[src/rtl/bus_dev_port.sv]
// bus_dev_port: per-device port between one bus device and the bus arbiter.
//   TX queue: the device writes packets (tx_wr/tx_data). The arbiter sees
//   pndng/D_pop and drains the queue with pop.
//   RX queue: bus packets (push/D_push) addressed to dev_id or to broadcast
//   are buffered for the device (rx_rd/rx_data/rx_valid).
// Ports:
//   clk, reset (async, active low)
//   tx_wr, tx_data, tx_full            device-side TX
//   pndng, D_pop, pop                  arbiter-side TX
//   push, D_push                       bus-side RX
//   rx_rd, rx_data, rx_valid, rx_full  device-side RX
//   drop_cnt                           saturating count of lost packets

// bus_dev_port_fifo: circular FIFO with a registered show-ahead head.
// Ports: clk, reset, wr/wr_data (write), rd (consume head), head,
//        not_empty, full (registered flags), drop (write refused this cycle).
module bus_dev_port_fifo #(
  parameter int width = 16,
  parameter int depth = 8
) (
  input  logic             clk,
  input  logic             reset,
  input  logic             wr,
  input  logic [width-1:0] wr_data,
  input  logic             rd,
  output logic [width-1:0] head,
  output logic             not_empty,
  output logic             full,
  output logic             drop
);
  localparam int AW = (depth > 1) ? $clog2(depth) : 1;
  localparam int CW = AW + 1;

  logic [width-1:0] mem [depth];
  logic [AW-1:0]    wr_ptr, rd_ptr, rd_ptr_inc;
  logic [CW-1:0]    cnt, cnt_next;
  logic             wr_en, rd_en;
  logic [width-1:0] head_next;

  always_comb begin
    rd_en      = rd && (cnt != '0);
    // A full FIFO still takes a write when the head leaves in the same cycle.
    wr_en      = wr && ((cnt != CW'(depth)) || rd_en);
    drop       = wr && !wr_en;
    rd_ptr_inc = rd_ptr + AW'(1);

    cnt_next = cnt;
    if (wr_en && !rd_en)      cnt_next = cnt + CW'(1);
    else if (!wr_en && rd_en) cnt_next = cnt - CW'(1);

    // The head register is loaded ahead of time so D_pop/rx_data never
    // depend combinationally on pop/rx_rd. When the only entry leaves while
    // a new one arrives, the incoming word becomes the head directly.
    head_next = head;
    if (cnt_next == '0)  head_next = '0;
    else if (rd_en)      head_next = (cnt == CW'(1)) ? wr_data : mem[rd_ptr_inc];
    else if (cnt == '0)  head_next = wr_data;
  end

  always_ff @(posedge clk or negedge reset) begin
    if (!reset) begin
      wr_ptr    <= '0;
      rd_ptr    <= '0;
      cnt       <= '0;
      head      <= '0;
      not_empty <= 1'b0;
      full      <= 1'b0;
    end else begin
      if (wr_en) wr_ptr <= wr_ptr + AW'(1);
      if (rd_en) rd_ptr <= rd_ptr_inc;
      cnt       <= cnt_next;
      head      <= head_next;
      not_empty <= (cnt_next != '0);
      full      <= (cnt_next == CW'(depth));
    end
  end

  // Storage needs no reset; only entries between the pointers are ever read.
  always_ff @(posedge clk) begin
    if (wr_en) mem[wr_ptr] <= wr_data;
  end
endmodule

module bus_dev_port #(
  parameter int         pckg_sz   = 16,
  parameter int         depth     = 8,
  parameter logic [7:0] dev_id    = 8'h00,
  parameter logic [7:0] broadcast = 8'hFF
) (
  input  logic               clk,
  input  logic               reset,
  input  logic               tx_wr,
  input  logic [pckg_sz-1:0] tx_data,
  output logic               tx_full,
  output logic               pndng,
  output logic [pckg_sz-1:0] D_pop,
  input  logic               pop,
  input  logic               push,
  input  logic [pckg_sz-1:0] D_push,
  input  logic               rx_rd,
  output logic [pckg_sz-1:0] rx_data,
  output logic               rx_valid,
  output logic               rx_full,
  output logic [7:0]         drop_cnt
);
  logic       tx_drop, rx_drop, rx_match, rx_wr;
  logic [8:0] drop_sum;

  bus_dev_port_fifo #(.width(pckg_sz), .depth(depth)) u_tx (
    .clk       (clk),
    .reset     (reset),
    .wr        (tx_wr),
    .wr_data   (tx_data),
    .rd        (pop),
    .head      (D_pop),
    .not_empty (pndng),
    .full      (tx_full),
    .drop      (tx_drop)
  );

  // Packets for other devices are ignored outright and never count as drops.
  assign rx_match = (D_push[pckg_sz-1 -: 8] == dev_id) ||
                    (D_push[pckg_sz-1 -: 8] == broadcast);
  assign rx_wr    = push && rx_match;

  bus_dev_port_fifo #(.width(pckg_sz), .depth(depth)) u_rx (
    .clk       (clk),
    .reset     (reset),
    .wr        (rx_wr),
    .wr_data   (D_push),
    .rd        (rx_rd),
    .head      (rx_data),
    .not_empty (rx_valid),
    .full      (rx_full),
    .drop      (rx_drop)
  );

  assign drop_sum = {1'b0, drop_cnt} + 9'(tx_drop) + 9'(rx_drop);

  always_ff @(posedge clk or negedge reset) begin
    if (!reset) drop_cnt <= '0;
    else        drop_cnt <= (drop_sum > 9'd255) ? 8'hFF : drop_sum[7:0];
  end
endmodule

[config.mk]
export PLATFORM = ihp-sg13g2
export DESIGN_NAME = bus_dev_port
export DESIGN_NICKNAME = d
export VERILOG_FILES = /design/src/rtl/bus_dev_port.sv
export SDC_FILE = /design/constraint.sdc
export NUM_CORES = 1
export LEC_CHECK = 0
export ABC_AREA = 0
export BUFFER_PORTS_ARGS = -buffer_cell sg13g2_buf_2
export CORE_MARGIN = 22
export CORE_UTILIZATION = 61
export CTS_BUF_LIST = sg13g2_buf_4 sg13g2_buf_8 sg13g2_buf_16
export DETAILED_ROUTE_END_ITERATION = 8
export GPL_ROUTABILITY_DRIVEN = 0
export PLACE_DENSITY = 0.83
export REMOVE_ABC_BUFFERS = 1
export SLEW_MARGIN = 25
export SYNTH_ARGS = -nofsm -noshare
export SYNTH_HDL_FRONTEND = slang
export SYNTH_SLANG_ARGS = --single-unit
[constraint.sdc]
create_clock -name clk -period 3.3 [get_ports clk]
set_input_delay 0.165 -clock clk [delete_from_list [all_inputs] [get_ports clk]]
set_output_delay 0.165 -clock clk [all_outputs]
set_load 0.02 [all_outputs]
======== Word-level counts from Yosys, hierarchy flattened ========
Memory sizes are Yosys's and may differ from the RTL's.
Index checks and enable logic that the tools add are counted.
cells by class
  $add $sub $neg .......................... 10
  magnitude comparators ................... 1
  equal/unequal tests ..................... 7
  mux-type cells .......................... 17
  reductions and logical operators ........ 29
operators by type and width
  operator             number
  $mux 16              8
  $logic_not 4->1      4
  $mux 4               4
  $reduce_bool 4->1    4
  $add 3x1->3 const B  4
  $logic_and 1x1->1    11
  $add 8x1->9          1
  $add 9x1->9          1
  $gt 9x8->1 const B   1
  $add 4x1->4 const B  2
  $eq 4x1->1 const B   2
  $eq 4x4->1 const B   2
  $eq 8x8->1 const B   1
  $logic_not 8->1      1
  $mux 8               1
  $ne 4x4->1 const B   2
  $sub 4x1->4 const B  2
  $reduce_bool 3->1    2
  $logic_not 1->1      4
  $mux 1               4
  $logic_or 1x1->1     3
word-level totals
  flip-flop bits (word level) ............. 64
  bits in writable memories ............... 256
  bits of input ports ..................... 38
  output and inout port bits .............. 44
  word-level logic and storage cells ...... 79
  memories kept ........................... 2
memory list
  memory    depth  width  rd ports  clocked after Yosys merged registers in  write ports  line  source
  u_rx.mem  8      16     1         0                                        1            34    logic [width-1:0] mem [depth];
  u_tx.mem  8      16     1         0                                        1            34

======== Logic depth before layout (Yosys ltp) ========
Gate-level depths: netlist (run 1).
  depth after elaboration ................. 10
  gate-level depth with buffers ........... 10

======== By module ========
A second synthesis (run 1) with hierarchy kept.
second synthesis, totals
  cell total of the unflattened synthesis .. 1347
  area total of the unflattened synthesis .. 29244.3 um^2
by module, submodules not included
  module                    instances  cells an instance  area an instance (um^2)  sequential area each (um^2)
  bus_dev_port_fifo (u_tx)  1          686                14282.8                  7642.3
  bus_dev_port_fifo (u_rx)  1          614                14157.7                  7642.3
  bus_dev_port              1          47                 803.8                    391.9

======== Least setup slack after synthesis (run 1) ========
OpenSTA, ideal clock, no wires.
  path type ............................... input to register
  start ................................... input port D_push[15]
  end ..................................... memory u_rx.mem[7][6]
  setup time .............................. 122 ps
  data arrival time ....................... 1165 ps
  data required time ...................... 3178 ps
  setup slack ............................. 2012 ps
  stages .................................. 8
  path buffers ............................ 4
  cells stage by stage .................... buf_8 > and4_1 > a22oi_1 > buf_8 > nor4_1 > buf_2 > buf_8 > mux2_1
on the way
  word-level cells in the longest chain between the ends .. 6
  elaborated cells on any way between the ends .. 7
  classes of those cells .................. eq/ne (1); mux (2); reduce/logical (4)
ends and longest elaborated chain
  item                                                  line      source
  start: declaration                                    99        input logic [pckg_sz-1:0] D_push,
  $eq 8x8->1 / $logic_not 8->1 (equally long branches)  123, 122
  $logic_or 1x1->1 (*)                                  122       assign rx_match = (D_push[pckg_sz-1 -: 8] == dev_id) ||
  $logic_and 1x1->1 (*)                                 124       assign rx_wr = push && rx_match;
  $logic_and 1x1->1 (*)                                 43        wr_en = wr && ((cnt != CW'(depth)) || rd_en);
  $mux 1 (*)                                            80        if (wr_en) mem[wr_ptr] <= wr_data;
  $mux 1 (not written as such) (*)                      80
  end: declaration                                      34
Every way passes the cells marked *; elsewhere a longest branch is shown, timed or not.

======== Worst setup path after layout (run 1) ========
  start ................................... register u_rx.cnt[2]
  end ..................................... memory u_rx.mem[3][10]
on the way
  word-level cells in the longest chain between the ends .. 6
  elaborated cells on any way between the ends .. 7
  classes of those cells .................. eq/ne (1); mux (2); reduce/logical (4)
ends and longest elaborated chain
  item                              line  source
  start: declaration                36    logic [CW-1:0] cnt, cnt_next;
  start signal: assignment          71    cnt <= cnt_next;
  $reduce_bool 4->1                 41    rd_en = rd && (cnt != '0);
  $logic_and 1x1->1                 41
  $logic_or 1x1->1 (*)              43
  $logic_and 1x1->1 (*)             43
  $mux 1 (*)                        80
  $mux 1 (not written as such) (*)  80
Marks and branches as above.

==> results list, run 1 <==
- Tap Cells: 0
- The die covers 0.0663 sq mm.
- For this run, the total global-route usage over all layers was measured as 9.91%.
- Setup repair after global routing left no endpoint under its margin.
* Total inserted antenna cells: 0
- Standard cell core area: roughly 0.045 sq mm
- After clock tree synthesis, the clock-pin slew on the worst setup and hold paths is ~20 ps.
* Placement Rows: 56
- Worst slew pin tran: 734 ps
* Sequential cell area fraction in the yosys report: 56.4%
* Routed length on Metal3: 22500 um
- Synth Flop Type: dfrbpq_1
* Pins over their fanout limit: 0
- The H-tree generated during clock tree synthesis spans 3 levels.
* Max Clock Freq: 476 MHz
* Design Power: around 13000 uW
- Detailed-router iteration count before antenna repair: 5
* Maximum vdd drop: 0.00709 V
- STA puts the critical path data required time at 3470 ps.
- Detailed-route wire length: 49900 um
- Crit Path Max Fanout: 8
- Wirelength per Cell: 31.1 um
* Critical Path End Type: flip-flop
- Worst slew slack as a fraction of its limit: 70.7%
* CTS root buffer: buf_8
* Post-detailed-placement half-perimeter wirelength: 36700 um
- For this run, the number of Yosys warnings is 1.
- In this run the static leakage power is 1.05 uW.
- Layout overhead on the synthesized area: 15.0%
* Buffer levels on the longest clock path: 3
- Number of buffers inserted by port buffering: 81
* Number of buffers added for setup after CTS: 0
* Via count normalized by instance count: about 6.2
- The tool flagged a number of max-cap violations equal to 0.
- Die outline height: between 200 and 300 um
- Most numerous cell in the Yosys netlist: dfrbpq_1
- Synth cell count leaders: dfrbpq_1, mux2_1, o21ai_1, buf_1
* Total power per unit cell area: 417 mW/mm^2
- Number of failing hold endpoints at the final stage: 0
* Final critical delay including setup and external delays: roughly 2100 ps
- For this run, design rule violations remaining after detail routing come to 0.
* Maximum clock skew at final layout: 11.8 ps
- The number of different library cells used by synthesis comes to 40.
- Total clock buffers created by CTS: 49
- Path class of the lowest-slack min-delay path: primary input to flip-flop
- Post-cts repair resize count: 0
- The max-slew violation count came to 0.
- Startpoint type of the worst setup path: flip-flop
* Detail Route Metal4 WL: 898 um
* Starting utilization of the core area: 61.6%
* Setup TNS Final: 0 ps
- Total grt overflow: 0
- Cells after Synth: roughly 1200
* Signal arrival time at the worst endpoint: 2270 ps
- Summed over all instances, the cell type with the most area after synthesis is dfrbpq_1.
- Syn Std Cell Area: about 0.028 sq mm
- The first global-routing pass estimated 76900 um of wire.
* Cells taking the most area after synthesis: dfrbpq_1, mux2_1, mux4_1, o21ai_1, buf_1
- Total vias in the final route: 9897
- In the final routing, the length of wire on Metal2 measures 26500 um.
- Setup violation total in the final timing report: 0
- Result of the run: complete, no violations
* Clock net sink count: 320
* Share of post-route cells with drive strength above 1: 9.47%
- Vias in the first global route: 10600
- The final critical path takes up 63.7% of the cycle.
- Floorplan die width: about 260 um
- Critical path start-end classification: flip-flop to flip-flop
- Clock latency on the worst-skew pair, taken at its later pin, is 310 ps.
* Number of buffers inserted for hold repair after clock tree synthesis: 0
* Post-DRT Antenna Nets: 0
* Antenna violations before repair: 0
- Averaged over all synthesized cells, the footprint is 22.8 sq um.
- For this block, the initial DRC count from the detailed router was 587.
- In this run the count of I/O pins placed on the die edge is between 80 and 90.
- Flip-flop and latch count after synthesis: 320
- In this run the biggest area consumer among cell types represents 56.4% of the synthesized area.
- TritonCTS clock tree: built
- Entering global routing, the biggest net connects 9 pins.
- Fin nets: 1645
## per-layer routing
metal	GRT usage, %	share of wire (%)	vias to the layer above
Metal1	-	-	5159
Metal2	24.2	53	4567
Metal3	16.2	45	171
Metal4	0.0795	1.8	0
Metal5	0	0	-
## final timing paths
path | startpoint | to | slack (ps) | cells after the start
worst max-delay path | u_rx.cnt[2] | u_rx.mem[3][10] | 1200 | 8
worst min-delay path | D_push[4] | u_rx.mem[1][4] | 60 | 2
worst max register to register | u_rx.cnt[2] | u_rx.mem[3][10] | 1200 | 8
worst min register to register | u_tx.head[15] | u_tx.head[15] | 290 | 2
max in group asynchronous | reset | u_tx.rd_ptr[1] | 2220 | 5
min in group asynchronous | reset | u_rx.cnt[2] | 160 | 1
## report_power, final
group	internal (uW)	total, uW	switching, uW
Clock	1960	3040	1090
Combinational	1810	3230	1430
Sequential	6610	7060	443
Total	10400	13300	2960
## state kept, by name, indices dropped and copies added, names as in the netlist
register and cells:
u_rx.cnt 4, u_tx.not_empty 1, u_tx.rd_ptr 3, u_rx.full 1, u_tx.wr_ptr 3, drop_cnt 8
u_tx.mem 128, u_rx.not_empty 1, u_tx.head 16, u_rx.wr_ptr 3, u_rx.rd_ptr 3, u_tx.full 1
u_rx.mem 128, u_tx.cnt 4, u_rx.head 16
## cell families (layout without fill, tap and decap cells)
logic type,after synthesis,count (layout),share of synthesized area [%]
AO/OA/AOI/OAI,195,195,7.08
XOR/XNOR,16,16,0.835
buffers and inverters,171,302,5.78
flip-flops,320,320,56.4
multiplexers,287,287,22.2
other,1,256,0.0261
AND/OR/NAND/NOR,229,229,7.71
## final cells by class
cell class                      instances  area (sq um)
Inverter                               46           250
Timing Repair Buffer                  207          1660
Tie cell                              256          1860
Multi-Input combinational cell        727         10500
Sequential cell                       320         15700
Clock buffer                           49          2030
Fill cell                            1851         13100
## metrics by stage
stage	instances	cell area [sq um]	hold slack (ps)	setup slack (ps)	util (%)
2_1_floorplan	1349	28300	262	1050	-
3_3_place_gp	1556	30000	265	1190	66.4
3_5_place_dp	1556	30000	276	1120	66.4
4_1_cts	1605	32000	42.3	1210	70.9
5_1_grt	1605	32000	27.5	1060	70.9
6_report	1605	32000	63.7	1200	70.9
## cell usage in the layout (no fill, tap or decap), drive strengths merged
master,instances
mux4,48
or4,3
nand2b,19
mux2,239
a22oi,22
or3,1
and3,16
nand3,24
nor2,43
tiehi,256
buf,256
a21o,25
xor2,3
nand4,11
nand3b,3
dfrbpq,320
inv,46
a21oi,48
o21ai,87
nor4,12
and4,2
nand2,39
and2,19
or2,10
a221oi,13
nor3,15
nor2b,12
xnor2,13
## critical path, stage by stage (launching register included)
cell and delay, ps:
dfrbpq_1 260, nor2_1 140, and3_1 150, buf_1 160, nor4_1 530, buf_1 330
buf_2 190, nand2_2 140, o21ai_1 70
Note: power is estimated with default switching activity, not from simulation.
==> inputs of run 2 (changes only) <==
- CORE_UTILIZATION: 61 -> 60
- PLACE_DENSITY: 0.83 -> 0.82
- clock period: 3.3 -> 2.1 ns (I/O delays scaled with it)
==> results list, run 2 (same netlist as run 1, synthesis figures left out) <==
* Critical Path End Type: flip-flop
- The count of max-cap constraint violations came to 0 (unchanged).
- The tree is rooted in a buf_8.
* Starting utilization of the core area: 61.1% (-0.55 points)
- The worst setup path is launched from a primary input.
- The per-cell via count in the routed design was 6.24 (+1.3%).
- Total vias in the final route: 10200 (+3.0%)
* Setup repair after global routing missed its margin: no
- The wire length of the first global-routing pass was 77700 um (+1.1%).
* Floorplan die width: 259 um (+0.69%)
- The clock transition at the registers of the reported paths was 30 ps (about the same).
- Die outline height: 259 um (+0.69%)
- TritonCTS clock tree: built
- Path class of the lowest-slack min-delay path: primary input to flip-flop
- Worst-skew pair later-pin latency: 310 ps (about the same)
- The slew at the pin closest to its max-slew limit was 755 ps (+20.9 ps).
- I/O pin total: 82 (unchanged)
- The post-cts gate resize count was 0 (unchanged).
- Setup violation total in the final timing report: 0 (unchanged)
- From synthesis to final layout, the design area changed by 16.2%.
- Antenna violations before repair: 0 (unchanged)
- Total grt overflow: 0 (unchanged)
- The number of routed nets with antenna violations is 0 (unchanged).
- The top cell types in the final layout, fill and taps aside, are dfrbpq_1, tiehi, mux2_1.
* Signal arrival time at the worst endpoint: 2010 ps (-260 ps)
- The number of max-fanout violations in the final report was 0 (unchanged).
* Detailed-route wire length: 50100 um (+0.47%)
* Setup slack after layout: 274 ps (-923 ps)
* Share of post-route cells with drive strength above 1: 9.55% (+0.083 points)
- The number of design-rule violations left by the first detailed-router iteration was 578 (-1.5%).
* Wirelength per Cell: 30.7 um (-1.3%)
* Buffer levels on the longest clock path: 3 (unchanged)
- Max Clock Freq: 548 MHz
- The clock skew came to 8.85 ps (-2.91 ps).
- The count of buffers inserted at the top-level ports came to 81 (unchanged).
- The static power due to leakage was 1.06 uW (+1.0%).
- The total clock sinks is 320 (unchanged).
- Commonest non-fill, non-tap cell in the layout: dfrbpq_1
* Data required time of the worst path: 2280 ps (-1190 ps)
- For the finished layout, the period the worst path requires is 1830 ps.
- The max-slew violation count is 0 (unchanged).
- The overall die area came to 0.0672 sq mm (+1.4%).
* Post-detailed-placement half-perimeter wirelength: 37300 um (+1.6%)
* Registers with the most flip-flops: u_rx.mem: 128 flops, u_tx.mem: 128 flops
- Fillcell total: 1879 (+1.5%)
* # DRC: 0 (unchanged)
- Critical path start-end classification: primary input to flip-flop
* Crit Path Max Fanout: 8 (unchanged)
* Worst slew slack as a fraction of its limit: 69.9% (-0.83 points)
* Result of the run: complete, no violations
- Total inserted antenna cells: 0 (unchanged)
- The CTS H-tree depth was 3 (unchanged).
* Total clock buffers created by CTS: 49 (unchanged)
* Share of the clock period used by the worst path after layout: approximately 87%
* Standard cell core area: 0.0455 sq mm (+0.90%)
- Total power per unit cell area: 652 mW/mm^2 (+56%)
- GRT Resource Usage Total: 9.62% (-0.29 points)
- The largest net degree at the start of global routing came to 9 (unchanged).
- The overall power came to 21000 uW (+58%).
* Placement Rows: 56 (unchanged)
- Pre-CTS setup slack: 310 ps (-815 ps)
- Vias in the first global route: 10700 (+1.1%)
- Tap Cells: 0 (unchanged)
- The hold violation count in the final report is 0 (unchanged).
* Detailed-router iteration count before antenna repair: 4 (-1)
- Maximum vdd drop: 0.0111 V (+57%)
* Fin nets: 1673 (+1.7%)
[run 2: changes by cell type in the layout (fill, tap and decap cells not counted)]
cell	before	now
dlygate4sd3_1	0	9
buf_2	86	88
buf_8	9	10
buf_4	0	1
buf_1	121	136
[run 2: final timing paths]
kind                                 from               to  slack, ps  cells after the start
setup / recovery               D_push[10]     u_rx.head[9]        270                      8
hold / removal                 tx_data[1]     u_tx.head[1]         30                      3
setup reg to reg              u_tx.cnt[1]  u_tx.mem[6][13]        340                      6
hold reg to reg            u_rx.wr_ptr[2]   u_rx.wr_ptr[2]        270                      1
max in group asynchronous           reset     u_tx.head[7]       1040                      4
min in group asynchronous           reset      u_rx.cnt[1]        390                      2
[run 2: worst max-delay path, cell delays in order]
cell and delay (ps):
dlygate4sd3_1 360, buf_2 90, nor4_1 150, a22oi_1 290
or3_2 270, o21ai_1 390, buf_1 260, nor2_1 70
[run 2: area by class of cell]
type,instances,area [sq um],area share (%)
timing repair buffer,235,1970,6.10
sequential,320,15700,48.5
tie,256,1860,5.75
multi-input combinational,727,10500,32.6
inverter,46,250,0.775
clock buffer,49,2030,6.28
[run 2: what timing repair did]
action	4_1_cts	5_1_grt
hold endpoints to repair	4	7
setup buffers	0	0
hold buffers	3	6
[run 2: routing by layer]
| layer | up-vias | GRT usage (%) | wire length (um) | share of wire, % |
|---|---|---|---|---|
| Metal5 | - | 0 | 20 | 0.040 |
| Metal4 | 5 | 0.0577 | 1260 | 2.5 |
| Metal2 | 4708 | 23.6 | 26400 | 53 |
| Metal3 | 265 | 15.7 | 22500 | 45 |
| Metal1 | 5220 | - | - | - |
[run 2: per-stage QoR]
stage          setup TNS (ps)  util, %  hold slack, ps  cells  instance area [sq um]
5_1_grt                     0     71.0            7.63   1633                  32300
2_1_floorplan           -5290        -             202   1349                  28300
4_1_cts                     0     70.7           0.855   1627                  32200
3_5_place_dp                0     66.2             267   1575                  30100
6_report                    0     71.0            26.5   1633                  32300
3_3_place_gp                0     66.2             270   1575                  30100
[run 2: where the power goes]
part	switching, uW	internal (uW)	total, uW
clock	1690	3070	4770
combinational	2300	2880	5180
sequential	708	10400	11100
total	4710	16300	21000
==> inputs of run 3 (changes only) <==
- CORE_UTILIZATION: 60 -> 61
- PLACE_DENSITY: 0.82 -> 0.88
- SYNTH_HIERARCHICAL: not set -> 1
==> results list, run 3 <==
- Result of the run: complete, no violations
* Area of the die: 0.0691 sq mm (+2.9%)
- STA classifies the critical path endpoint as a flip-flop.
* Total power per unit cell area: 614 mW/mm^2 (-5.8%)
- TritonCTS built the clock tree.
- The detailed-router iteration count before antenna repair was 4 (unchanged).
- The gate count of the mapped netlist was 1347 (+11%).
- Synth Area per Inst: 21.7 sq um (-4.8%)
- Startpoint type of the worst setup path: flip-flop
* Synth cell count leaders: dfrbpq_1, mux2_1, o21ai_1, a21oi_1, nand2_1
* Clock net sink count: 320 (unchanged)
* CTS root buffer: buf_8
* First-pass GRT wire length: 81200 um (+4.5%)
- In the layout the commonest cells are dfrbpq_1, mux2_1, tiehi.
- Pins over their fanout limit: 0 (unchanged)
* Starting utilization of the core area: 62.1% (+1.1 points)
* Total grt overflow: 0 (unchanged)
- Synth area leader: dfrbpq_1
- Standard cell core area: 0.0471 sq mm (+3.4%)
- The number of distinct library cells after synthesis is 42 (+5.0%).
* Post-synth top area share: 53.6% (-2.8 points)
- Max-slew violation count: 0 (unchanged)
- Post-detailed-placement half-perimeter wirelength: 39700 um (+6.6%)
- The critical path goes through nor4_2 -> nor2b_2 -> nand4_1 -> buf_1 -> mux2_1.
- The number of cells on the critical path is 5 (-3).
- Relative to the synthesized area, the layout overhead comes to 12.7%.
* Via count normalized by instance count: 6.27 (+0.48%)
- Signal arrival time at the worst endpoint: 1800 ps (-210 ps)
- Number of buffers inserted by port buffering: 81 (unchanged)
* Total inserted antenna cells: 0 (unchanged)
* Number of max-cap violations: 0 (unchanged)
- Setup violation total in the final timing report: 0 (unchanged)
- The final routed wirelength across all metal layers was 53300 um (+6.4%).
* Tap Cells: 0 (unchanged)
- Crit Path Max Fanout: 8 (unchanged)
- The number of global-route vias before repair is 11200 (+3.9%).
* Post-DRT Antenna Nets: 0 (unchanged)
* Path class of the lowest-slack min-delay path: primary input to flip-flop
- The headroom to the max-slew limit came to 80.3% (+10 points).
* Clock-pin transition on the worst setup and hold timing paths: 30 ps (about the same)
- Logic depth of the worst register-to-register path: 5 (-1)
- The slew at the pin closest to its max-slew limit came to 495 ps (-260 ps).
- The clock latency at the later pin of the worst-skew pair was 310 ps (about the same).
* Total clock buffers created by CTS: 49 (unchanged)
- The stage delay of the slowest cell on the critical path was 470 ps (+80 ps).
* Final critical delay including setup and external delays: 1610 ps (-218 ps)
- The fmax came to 622 MHz (+14%).
* Launch point of the worst hold path: D_push[4]
- Largest net degree at the start of global routing: 9 (unchanged)
* Sequential cell area fraction in the yosys report: 53.6% (-2.8 points)
* Die outline height: 263 um (+1.4%)
- Static leakage: 1.12 uW (+5.0%)
- Family with the most delay on the worst path: simple AND/OR/NAND/NOR gates
* Registers with the most flip-flops: u_rx/mem: 128 flops, u_tx/mem: 128 flops
- The clock skew is 6.59 ps (-2.26 ps).
- The net count of the finished layout is 1802 (+7.7%).
- Number of failing hold endpoints at the final stage: 0 (unchanged)
* Commonest non-fill, non-tap cell in the layout: dfrbpq_1
* Buffer levels on the longest clock path: 3 (unchanged)
* Fillcell total: 1981 (+5.4%)
- I/O pin total: 82 (unchanged)
* Critical path start-end classification: flip-flop to flip-flop
- Placement Rows: 57 (+1.8%)
- The slowest stage of the critical path belongs to the cell nand4_1.
* Register cell area after layout: 0.0157 sq mm (unchanged)
- Capturing point of the worst reg2reg path: u_tx/mem[1][15]
* Cells taking the most area after synthesis: dfrbpq_1, mux2_1, o21ai_1, buf_8, buf_16
* Setup TNS Final: 0 ps (unchanged)
* Endpoint with the worst hold slack: u_rx/mem[7][4]
- Total vias in the final route: 11100 (+8.4%)
- The worst setup timing slack at the placement stage was 299 ps (-11.2 ps).
* Flip-flop and latch count after synthesis: 320 (unchanged)
* Share of post-route cells with drive strength above 1: 10.3% (+0.72 points)
- Post-cts repair resize count: 0 (unchanged)
* Number of cells traversed by the worst hold path: 2 (-1)
- The number of design-rule violations left by the first detailed-router iteration is 796 (+38%).
* Share of the clock period used by the worst path after layout: 76.6% (-10 points)
- Worst path buffer plus inverter count: 1 (-2)
* Wirelength per Cell: 30.3 um (-1.4%)
- The chip width was 263 um (+1.4%).
- Count of synthesis-stage warnings from yosys: 5 (+4)
- Setup repair after global routing left no endpoint under its margin.
* # DRC: 0 (unchanged)
- The total global-route track usage is 10.0% (+0.41 points).
- Data required time of the worst path: 2290 ps (about the same)
* Most numerous cell in the Yosys netlist: dfrbpq_1
- The CTS H-tree depth was 3 (unchanged).
- The netlist area before placement came to 0.0292 sq mm (+5.2%).
- The total area of multi-input combinational cells was 0.0110 sq mm (+4.7%).
* Register-to-register setup slack: 490 ps (+150 ps)
- The largest vdd supply drop is 0.00748 V (-33%).
* Setup slack after layout: 492 ps (+218 ps)
- Among all flip-flop cells after synthesis, the most frequent one is dfrbpq_1.
- The initial antenna violation count came to 0 (unchanged).
- The startpoint identified for the worst register-to-register timing path is u_tx/cnt[1].
## run 3: changes by cell type after synthesis, sizes merged, moves of 18 or more
cell    delta
mux2      +49
mux4      -33
o21ai     +27
and2      +21
a221oi    +19
a22oi     -18
nand2     +18
## run 3: where the power goes
group,internal [uW],switching (uW)
Sequential,10400,605
Combinational,2230,2240
Clock,3070,1700
## run 3: area by class of cell
type / count / share of cell area, %
clock buffer: 49 / 6.15
inverter: 57 / 0.958
multi-input combinational: 827 / 33.4
sequential: 320 / 47.6
tie: 256 / 5.64
timing repair buffer: 253 / 6.29
## run 3: cell families after synthesis
kind of cell,synth area share (%)
muxes,19.9
and+or+nand+nor,8.52
other,0.0496
DFF,53.6
buffers and inverters,8.70
xor gates and xnor gates,0.695
AOI/OAI and AO/OA,8.52
## run 3: timing repair
item / 4_1_cts / 5_1_grt
hold endpoints to repair: 9 / 0
endpoints found under the setup margin: 0 / 0
hold buffers: 6 / 0
setup buffers: 0 / 0
## run 3: through the flow
| stage | hold WS [ps] | utilization (%) | instance area, sq um | std cells | total power, uW |
|---|---|---|---|---|---|
| final | 37.7 | 70.0 | 33000 | 1762 | 20200 |
| after floorplan | 202 | - | 28900 | 1460 | 14100 |
| after global placement | 270 | 65.5 | 30800 | 1707 | 15200 |
| after detailed placement | 277 | 65.5 | 30800 | 1707 | 15400 |
| after CTS | 9.79 | 70.0 | 33000 | 1762 | 20200 |
| after global routing | 2.48 | 70.0 | 33000 | 1762 | 21000 |
## run 3: worst max path at each step
stage	startpoint	end	slack, ps
floorplan	u_rx/rd_ptr[0]	u_rx/head[12]	260
global placement	D_push[14]	drop_cnt[5]	320
detailed placement	D_push[10]	drop_cnt[5]	300
CTS	u_tx/cnt[1]	u_tx/mem[1][15]	420
global route	u_tx/cnt[1]	u_tx/mem[1][0]	320
finish	u_tx/cnt[1]	u_tx/mem[1][15]	490
## run 3: per-layer routing
| layer | wire (um) | up-vias | track usage [%] |
|---|---|---|---|
| Metal1 | - | 5574 | - |
| Metal2 | 29700 | 5133 | 27.2 |
| Metal3 | 21300 | 347 | 14.1 |
| Metal4 | 2310 | 2 | 0.264 |
| Metal5 | 16 | - | 0 |
